--- src/rtl/n_down_counter.sv ---
// n_down_counter: multi-digit radix-N down counter with clamped preset load.
// Ports: clock/reset, clear, load+preset, count -> q, zero, bo, done pulse.
module n_down_counter #(
  parameter int RADIX  = 10,
  parameter int WIDTH  = 4,
  parameter int DIGITS = 2,
  parameter bit WRAP   = 1'b1
) (
  input  logic                    clock,
  input  logic                    reset,
  input  logic                    clear,
  input  logic                    load,
  input  logic [DIGITS*WIDTH-1:0] preset,
  input  logic                    count,
  output logic                    bo,
  output logic [DIGITS*WIDTH-1:0] q,
  output logic                    zero,
  output logic                    done
);

  localparam int N = DIGITS * WIDTH;
  localparam logic [WIDTH-1:0] MAXD = WIDTH'(RADIX - 1);
  localparam logic [WIDTH:0]   RAD  = (WIDTH+1)'(RADIX);
  localparam logic [N-1:0]     ONE  = N'(1);

  logic [N-1:0]     dec;
  logic [N-1:0]     pre;
  logic             brw;
  logic [WIDTH-1:0] d;
  logic [WIDTH-1:0] p;
  logic             dec_en;

  assign zero   = (q == '0);
  assign dec_en = count & ~reset & ~clear & ~load;
  assign bo     = dec_en & zero;

  // Borrow ripples up through digits that are currently zero.
  always_comb begin
    dec = q;
    brw = 1'b1;
    d   = '0;
    for (int k = 0; k < DIGITS; k++) begin
      d = q[k*WIDTH +: WIDTH];
      if (brw)
        dec[k*WIDTH +: WIDTH] = (d == '0) ? MAXD : d - 1'b1;
      brw = brw & (d == '0);
    end
    if (zero && !WRAP)
      dec = q;
  end

  always_comb begin
    pre = '0;
    p   = '0;
    for (int k = 0; k < DIGITS; k++) begin
      p = preset[k*WIDTH +: WIDTH];
      pre[k*WIDTH +: WIDTH] = ({1'b0, p} >= RAD) ? MAXD : p;
    end
  end

  always_ff @(posedge clock) begin
    if (reset) begin
      q    <= '0;
      done <= 1'b0;
    end else if (clear) begin
      q    <= '0;
      done <= 1'b0;
    end else if (load) begin
      q    <= pre;
      done <= 1'b0;
    end else if (count) begin
      q    <= dec;
      done <= (q == ONE);
    end else begin
      done <= 1'b0;
    end
  end

endmodule

--- config.mk ---
export PLATFORM = ihp-sg13g2
export DESIGN_NAME = n_down_counter
export DESIGN_NICKNAME = d
export VERILOG_FILES = /design/src/rtl/n_down_counter.sv
export SDC_FILE = /design/constraint.sdc
export NUM_CORES = 1
export LEC_CHECK = 0
export BUFFER_PORTS_ARGS = -buffer_cell sg13g2_buf_1
export CELL_PAD_IN_SITES_DETAIL_PLACEMENT = 1
export CELL_PAD_IN_SITES_GLOBAL_PLACEMENT = 1
export CORE_AREA = 20 20 83 86
export CTS_BUF_LIST = sg13g2_buf_4 sg13g2_buf_8 sg13g2_buf_16
export DETAILED_ROUTE_END_ITERATION = 8
export DIE_AREA = 0 0 103 106
export MAX_ROUTING_LAYER = Metal4
export PLACE_DENSITY_LB_ADDON = 0.1
export SYNTH_ARGS = -nofsm -noshare
export SYNTH_HDL_FRONTEND = slang
export SYNTH_SLANG_ARGS = --single-unit
--- constraint.sdc ---
create_clock -name clock -period 2.4 [get_ports clock]
set_input_delay 0.6 -clock clock [delete_from_list [all_inputs] [get_ports clock]]
set_output_delay 0.6 -clock clock [all_outputs]
set_load 0.1 [all_outputs]
==> qor.txt, run 1 <==
CTS Buf Count: 3
slowest cell on the critical path: buf_2
Final Hold Vio Count: 0
Synth cell types: 23
Max Cap Viol: 0
synthesized flop and latch total: 9
gpl congestion: 0.630
All-Layer GR Usage: 4.89%
CTS root buf: buf_4
# IOs: 24
initial antenna violation count: 0
mean post-synth cell area: 15.0 um^2
number of antenna repair diodes: 0
CP cell instances: buf_1 -> inv_1 -> nand4_1 -> nor2_1 -> buf_2
Post-Route WL: 2420 um
core area: 0.00377 mm^2
vias in the first global route: 678
Fillers: 299
clock share of power: 22.3%
Tapcells: 0
drt wl/cell: 23.3 um
Most used DFF post-synth: dfrbpq_1
Reg area: 441 um^2
slowest cell delay on critical path: 230 ps
layout cell share with drive strength beyond 1: 5.77%
most common cell in the netlist: dfrbpq_1
largest net degree at the start of global routing: 9
Slew HR: 83.0%
CTS Sinks: 9
initial drt markers: 17
CP Data Arrival Time: 1260 ps
cells after synthesis: 68
number of remaining DRC errors: 0
Post-CTS Setup Bufs: 0
Die Height: 106 um
Combinational Power Share: 20.8%
Least-Margin Pin Slew: 426 ps
Metal4 Wirelength: 4 um
first-pass GRT wire length: 4030 um
Syn. warnings: 1
GRT overflow: 0
Min-Delay Path Depth: 1
RR Endpoint: q[7]
clk slew on worst S/H paths: 40 ps
port bufs: 23
max-slew violations: 0
post-route cell area: 0.00130 mm^2
detailed-routing wirelength on Metal2: 1220 um
DR vias/cell: 5.48
die area: 0.0109 mm^2
Via Count: 570
Setup TNS: 0 ps
Internal: 278 uW
row count: 16
Max Fanout on Critical Path: 6
post-synthesis sequential area ratio: 43.3%
Tcrit/Tclk final: 77.7%
hold path start: q[1]
initial core utilization: 27.0%
first drt pass iteration count: 2
R2R depth: 4
top post-synthesis cells by count: dfrbpq_1, nor2_1, o21ai_1, a21oi_1, inv_1
Startpoint Class: primary input
Worst EP required: 1800 ps
switching power: 97.4 uW
Hold Path Class: reg2reg
launch point of the worst reg-to-reg path: q[3]
Post-Syn Area: 0.00102 mm^2
area fraction of the dominant cell type after synthesis: 43.3%
Multi-input gate area: 526 um^2
final setup fails: 0
largest buffer count on any clock path: 2
fin crit period: 1860 ps
Setup crit end kind: output port
status: finished, final reports clean
Setup Crit Path Kind: in2out
hold_buf cts: 0
LEAKAGE: 147 nW
switching part of the total: 25.9%
Area growth, synth to finish: 27.6%
later-pin clock latency in the skew report: 170 ps
Routed Antenna Nets: 0
CTS resizes: 0
Hold Path End: done
CTS tree: done
max-fanout violation count: 0
pwr dens: 289 mW/mm^2
clock skew: 0.279 ps
sequential share of power: 56.9%
Layout Nets: 118
CTS H-tree depth: 1
top post-synthesis cells by area: dfrbpq_1, o21ai_1, nor2_1
wire length on Metal3: 1200 um
width of the die: 103 um
post-place instance area: 0.00125 mm^2
setup repair after global routing missed its margin: no
leading area contributor after synthesis: dfrbpq_1
Detailed Place HPWL: 2060 um
highest ir drop seen on vdd: 3.45 mV
R2R Setup Slk: 1450 ps
Fmax: 536 MHz
-- layer usage --
| layer | global-route usage [%] | share of wire, % | vias to the layer above |
|---|---|---|---|
| Metal4 | 0 | 0.17 | 0 |
| Metal5 | - | 0 | - |
| Metal2 | 8.23 | 50 | 261 |
| Metal1 | - | - | 307 |
| Metal3 | 5.99 | 49 | 2 |
-- registers in the layout (all words and copies together), names as in the netlist --
register  flops
done          1
q             8
-- logic make-up (layout without fill, tap and decap cells) --
logic type,count (synthesis),in the layout,share of synthesized area [%]
other,1,9,0.713
muxes,2,2,3.57
buffers and inverters,7,35,4.28
xor gates and xnor gates,4,4,5.70
and+or+nand+nor,30,30,27.5
DFF,9,9,43.3
AOI/OAI and AO/OA,15,15,15.0
-- cell usage in the layout, fill, tap and decap left out --
cell and instances:
buf_1 25, dfrbpq_1 9, tiehi 9, nor2_1 7, o21ai_1 7, inv_1 6
a21oi_1 5, nand2_1 4, nand3_1 4, nand4_1 3, xnor2_1 3, or2_1 3
a221oi_1 3, nand2b_1 3, buf_4 3, mux2_1 2, nor2_2 1, nor4_2 1
and3_1 1, nand3b_1 1, and2_1 1, xor2_1 1, nor3_1 1, buf_2 1
-- power by group through the flow --
| stage | Sequential [mW] | Combinational [mW] | Clock, mW |
|---|---|---|---|
| 5_1_grt | 0.214 | 0.0848 | 0.0960 |
| 3_3_place_gp | 0.216 | 0.0787 | 0 |
| 2_1_floorplan | 0.236 | 0.0406 | 0 |
| 6_report | 0.214 | 0.0779 | 0.0838 |
| 4_1_cts | 0.214 | 0.0788 | 0.0885 |
| 3_5_place_dp | 0.216 | 0.0786 | 0 |
-- per-stage QoR --
step           instances  util, %  hold WS, ps  power, mW  setup WS [ps]
3_5_place_dp         100     33.1          300      0.295            518
6_report             104     34.4          310      0.376            536
2_1_floorplan         76        -          555      0.276            237
4_1_cts              104     34.4          312      0.381            518
5_1_grt              104     34.4          337      0.395            447
3_3_place_gp         100     33.1          302      0.295            524
-- worst max path at each step --
stage	slack (ps)	cells after the start	endpoint	start
6_report	540	5	bo	load
3_3_place_gp	520	5	bo	clear
3_5_place_dp	520	5	bo	load
2_1_floorplan	240	3	bo	clear
4_1_cts	520	5	bo	clear
5_1_grt	450	5	bo	clear
-- layout make-up --
type / instances / share of cell area (%)
clock buffer: 3 / 3.35
clock inverter: 1 / 0.419
inverter: 5 / 2.09
multi-input combinational: 51 / 40.5
sequential: 9 / 33.9
tie: 9 / 5.03
timing repair buffer: 26 / 14.7
-- critical path: cells and delay by family --
family,cells,cell delay [ps]
buffers and inverters,3,430
AND/OR/NAND/NOR,2,230
(Power assumes the default switching activity.)
==> inputs of run 2 (changes only) <==
==> constraint.sdc (replaced) <==
create_clock -name clock -period 1.8 [get_ports clock]
set_input_delay 0.45 -clock clock [delete_from_list [all_inputs] [get_ports clock]]
set_output_delay 0.45 -clock clock [all_outputs]
set_load 0.1 [all_outputs]
==> run 2 against run 1 <==
  * Final area up 1.5%
  * Combinational power up 35%
  * Total power increased by 34%
  * Register-to-register slack lost 620 ps
  * Critical path depth shrank 1
  * Clock skew increased by 2.6 ps
  * Clock power increased by 35%
  * Via count decreased by 2.6%
==> qor.txt, run 2 (synthesis gave the netlist of run 1 again) <==
first-pass GRT wire length: 3820 um (-5.4%)
die area: 0.0109 mm^2 (unchanged)
Via Count: 555 (-2.6%)
Die Height: 106 um (unchanged)
row count: 16 (unchanged)
most frequent cells in the layout: buf_1, dfrbpq_1, tiehi
clk slew on worst S/H paths: 40 ps (about the same)
CTS Sinks: 9 (unchanged)
core area: 0.00377 mm^2 (unchanged)
first drt pass iteration count: 2 (unchanged)
highest ir drop seen on vdd: 2.03 mV (-41%)
initial drt markers: 31 (+14)
clock skew: 2.90 ps (+2.62 ps)
max-slew violations: 0 (unchanged)
pwr dens: 382 mW/mm^2 (+32%)
CP Data Arrival Time: 1040 ps (-220 ps)
CTS tree: done
Startpoint Class: flip-flop
Reg area: 441 um^2 (unchanged)
slack of the critical path: 309 ps (-227 ps)
Least-Margin Pin Slew: 421 ps (-5.38 ps)
post-route cell area: 0.00132 mm^2 (+1.5%)
post-place instance area: 0.00127 mm^2 (+1.6%)
Worst EP required: 1350 ps (-450 ps)
CTS Buf Count: 3 (unchanged)
Area growth, synth to finish: 29.6%
total design power: 503 uW (+34%)
number of remaining DRC errors: 0 (unchanged)
Setup Crit Path Kind: reg2out
largest buffer count on any clock path: 2 (unchanged)
hold_buf cts: 0 (unchanged)
Max Cap Viol: 0 (unchanged)
Setup TNS: 0 ps (unchanged)
fin crit period: 1490 ps
port bufs: 23 (unchanged)
gpl congestion: 0.613 (-2.8%)
drt wl/cell: 22.8 um (-2.1%)
largest net degree at the start of global routing: 9 (unchanged)
Multi-input gate area: 530 um^2 (+0.69%)
DR vias/cell: 5.34 (-2.6%)
final core occ: 35.0% (+0.53 points)
LEAKAGE: 148 nW (+1.3%)
final setup fails: 0 (unchanged)
Final Hold Vio Count: 0 (unchanged)
max reg flops: 8 (unchanged)
layout cell share with drive strength beyond 1: 7.69% (+1.9 points)
status: finished, final reports clean
Post-Route WL: 2370 um (-2.1%)
later-pin clock latency in the skew report: 170 ps (about the same)
CTS H-tree depth: 1 (unchanged)
Tcrit/Tclk final: 82.9%
max-fanout violation count: 0 (unchanged)
vias in the first global route: 637 (-6.0%)
Final Non-Filler Cells: 104 (unchanged)
Place WS: 303 ps (-214 ps)
number of antenna repair diodes: 0 (unchanged)
commonest non-fill, non-tap cell in the layout: buf_1
CTS resizes: 0 (unchanged)
Setup crit end kind: output port
setup repair after global routing missed its margin: no
initial core utilization: 27.0% (unchanged)
# IOs: 24 (unchanged)
Layout Nets: 118 (unchanged)
All-Layer GR Usage: 4.59% (-0.30 points)
Fillers: 285 (-4.7%)
Slew HR: 83.2% (+0.21 points)
Largest regs: q (8), done (1)
Routed Antenna Nets: 0 (unchanged)
Hold WS: 313 ps (+3.46 ps)
Max Fanout on Critical Path: 4 (-2)
Detailed Place HPWL: 2050 um (-0.51%)
GRT overflow: 0 (unchanged)
Hold Path Class: reg2reg
Post-CTS Setup Bufs: 0 (unchanged)
Fmax: 671 MHz
Biggest register: q
placed cell count: 100 (unchanged)
width of the die: 103 um (unchanged)
Tapcells: 0 (unchanged)
initial antenna violation count: 0 (unchanged)
CTS root buf: buf_4
[run 2: cell types whose count changed in the layout (fill, tap and decap cells not counted)]
cell,change
nor2_2,+1
nor2_1,-1
buf_8,+1
buf_1,-1
[run 2: area by class of cell]
class,count,area share [%]
clock buffers,3,3.30
clock inverters,1,0.413
inverters,5,2.06
multi-input cells,51,40.2
flip-flops and latches,9,33.4
tie cells,9,4.95
repair buffers,26,15.7
[run 2: final timing paths]
path                             end  depth (start not counted)  slack, ps  start
worst max register to register  q[7]                          4        830   q[3]
worst min-delay path            done                          1        310   q[1]
worst max-delay path              bo                          4        310   q[3]
worst min register to register  done                          1        310   q[1]
[run 2: metal layers]
layer,vias up,routed length [um],GRT usage (%)
Metal5,-,0,-
Metal4,0,5,0
Metal1,307,-,-
Metal3,2,1130,5.37
Metal2,246,1240,8.09
[run 2: where the power goes]
group          switching (mW)  internal, mW
Combinational          0.0757        0.0297
Sequential            0.00546         0.280
Clock                  0.0499        0.0628
Total                   0.131         0.372
[run 2: worst max-delay path: stages, from the launching register on]
cell and delay, ps:
dfrbpq_1 220, nor4_2 240, nand4_1 200, nor2_2 100, buf_8 120
==> inputs of run 3 (changes only) <==
--- a/config.mk
+++ b/config.mk
@@ -5,6 +5,7 @@
 export SDC_FILE = /design/constraint.sdc
 export NUM_CORES = 1
 export LEC_CHECK = 0
+export ABC_AREA = 1
 export BUFFER_PORTS_ARGS = -buffer_cell sg13g2_buf_1
 export CELL_PAD_IN_SITES_DETAIL_PLACEMENT = 1
 export CELL_PAD_IN_SITES_GLOBAL_PLACEMENT = 1
==> constraint.sdc (replaced) <==
create_clock -name clock -period 1.45 [get_ports clock]
set_input_delay 0.3625 -clock clock [delete_from_list [all_inputs] [get_ports clock]]
set_output_delay 0.3625 -clock clock [all_outputs]
set_load 0.1 [all_outputs]
==> run 3 against run 2 <==
  * Total power up 34%
  * First-iteration DRC count down 55%
  * Combinational power up 63%
  * Non-clock buffer count down 1
  * Sequential cell count unchanged
  * Critical path type unchanged
  * Critical endpoint unchanged
  * Largest power group unchanged
==> qor.txt, run 3 <==
Max Used Layer: Metal4
clock skew: 2.51 ps (-0.384 ps)
Biggest register: q
initial drt markers: 14 (-55%)
number of antenna repair diodes: 0 (unchanged)
Via Count: 614 (+11%)
max-slew violations: 0 (unchanged)
Tcrit/Tclk final: 91.9%
max reg flops: 8 (unchanged)
All-Layer GR Usage: 5.33% (+0.74 points)
area fraction of the dominant cell type after synthesis: 39.0% (-4.3 points)
most frequent cells in the layout: buf_1, nand2_1, inv_1
CTS H-tree depth: 1 (unchanged)
CTS Sinks: 9 (unchanged)
Metal4 Wirelength: 10 um (+100%)
placed cell count: 121 (+21%)
# IOs: 24 (unchanged)
Fillers: 305 (+7.0%)
Slew HR: 83.2% (about the same)
drt wl/cell: 20.8 um (-9.0%)
status: finished, final reports clean
post-place instance area: 0.00142 mm^2 (+12%)
largest buffer count on any clock path: 2 (unchanged)
commonest non-fill, non-tap cell in the layout: buf_1
cells after synthesis: 88 (+29%)
first drt pass iteration count: 3 (+1)
final setup fails: 0 (unchanged)
Final Hold Vio Count: 0 (unchanged)
Fmax: 751 MHz
initial core utilization: 30.0% (+3.0 points)
Post-Route WL: 2590 um (+9.4%)
mean post-synth cell area: 12.8 um^2 (-14%)
core area: 0.00377 mm^2 (unchanged)
top post-synthesis cells by area: dfrbpq_1, nand2_1, nor2_1
Max Fanout on Critical Path: 4 (unchanged)
Worst EP required: 1090 ps (-260 ps)
Hold Path Class: reg2reg
layout cell share with drive strength beyond 1: 21.6% (+14 points)
post-route cell area: 0.00147 mm^2 (+11%)
Synth cell types: 20 (-13%)
Setup Crit Path Kind: reg2out
final core occ: 38.9% (+3.9 points)
Post-CTS Setup Bufs: 0 (unchanged)
Syn. warnings: 1 (unchanged)
CTS resizes: 0 (unchanged)
number of remaining DRC errors: 0 (unchanged)
width of the die: 103 um (unchanged)
vias in the first global route: 725 (+14%)
fin crit period: 1330 ps
Setup crit end kind: output port
Max Cap Viol: 0 (unchanged)
Hold WS: 300 ps (-13.6 ps)
initial antenna violation count: 0 (unchanged)
pwr dens: 459 mW/mm^2 (+20%)
DR vias/cell: 4.91 (-8.0%)
Layout Nets: 139 (+18%)
max-fanout violation count: 0 (unchanged)
wire length on Metal3: 1210 um (+7.2%)
Final Non-Filler Cells: 125 (+20%)
most common cell in the netlist: nand2_1
die area: 0.0109 mm^2 (unchanged)
top post-synthesis cells by count: nand2_1, inv_1, nor2_1, dfrbpq_1
CTS root buf: buf_4
setup repair after global routing missed its margin: no
GRT overflow: 0 (unchanged)
hold_buf cts: 0 (unchanged)
post-synthesis sequential area ratio: 39.0% (-4.3 points)
Least-Margin Pin Slew: 422 ps (+0.947 ps)
row count: 16 (unchanged)
Place WS: 143 ps (-161 ps)
CTS Buf Count: 3 (unchanged)
gpl congestion: 0.592 (-3.4%)
Routed Antenna Nets: 0 (unchanged)
highest ir drop seen on vdd: 3.61 mV (+78%)
largest net degree at the start of global routing: 9 (unchanged)
Post-Syn Area: 0.00113 mm^2 (+11%)
clk slew on worst S/H paths: 40 ps (about the same)
slack of the critical path: 118 ps (-191 ps)
CP Data Arrival Time: 970 ps (-70 ps)
Detailed Place HPWL: 2190 um (+6.9%)
Startpoint Class: flip-flop
port bufs: 23 (unchanged)
Largest regs: q (8), done (1)
leading area contributor after synthesis: dfrbpq_1
synthesized flop and latch total: 9 (unchanged)
first-pass GRT wire length: 4460 um (+17%)
Most used DFF post-synth: dfrbpq_1
Area growth, synth to finish: 29.9%
CTS tree: done
detailed-routing wirelength on Metal2: 1380 um (+11%)
Tapcells: 0 (unchanged)
later-pin clock latency in the skew report: 170 ps (about the same)
LEAKAGE: 136 nW (-8.7%)
Die Height: 106 um (unchanged)
-- run 3: changes by cell type after synthesis, sizes merged, moves of 2 or more --
cell	change
nor2b	+3
nor3	+2
nor2	+7
buf	-2
mux2	-2
inv	+7
a21oi	+3
a221oi	-3
or2	-3
nand2	+13
-- run 3: metrics by stage --
step	power, mW	setup TNS (ps)
floorplan	0.498	-73.9
global placement	0.540	0
detailed placement	0.541	0
CTS	0.687	0
global route	0.711	0
finish	0.674	0
-- run 3: layout make-up --
cell class              count  area [um^2]  share of cell area (%)
flip-flops and latches      9          455                    31.0
multi-input cells          66          626                    42.6
inverters                  12         67.1                    4.57
tie cells                   9         65.3                    4.45
clock buffers               3         43.5                    2.97
repair buffers             25          205                    14.0
clock inverters             1         5.44                   0.371
-- run 3: cells by family (layout without fill, tap and decap cells) --
group / Yosys count / count (layout) / share of synthesized area (%)
other cells: 1 / 9 / 0.642
compound gates: 15 / 15 / 12.5
simple gates: 48 / 48 / 38.0
buf+inv: 12 / 41 / 5.94
flops: 9 / 9 / 39.0
xor+xnor: 3 / 3 / 3.85
-- run 3: power by group --
group / internal (mW) / switching [mW]
sequential: 0.355 / 0.00907
combinational: 0.0471 / 0.124
clock: 0.0780 / 0.0618
-- run 3: worst max-delay path: stages, from the launching register on --
cell,delay (ps)
dfrbpq_2,200
nor2_2,90
nand3_1,210
nor3_2,150
buf_8,140
-- run 3: final timing paths --
path	start	end	slack [ps]	cells past startpoint
worst min-delay path	q[3]	done	300	1
worst max-delay path	q[5]	bo	120	4
worst max register to register	q[0]	q[7]	570	5
worst min register to register	q[3]	done	300	1
-- run 3: per-layer routing --
metal | vias up | GRT usage, %
Metal2 | 253 | 9.79
Metal1 | 357 | -
Metal4 | 0 | 0
Metal3 | 4 | 5.96
Metal5 | - | -
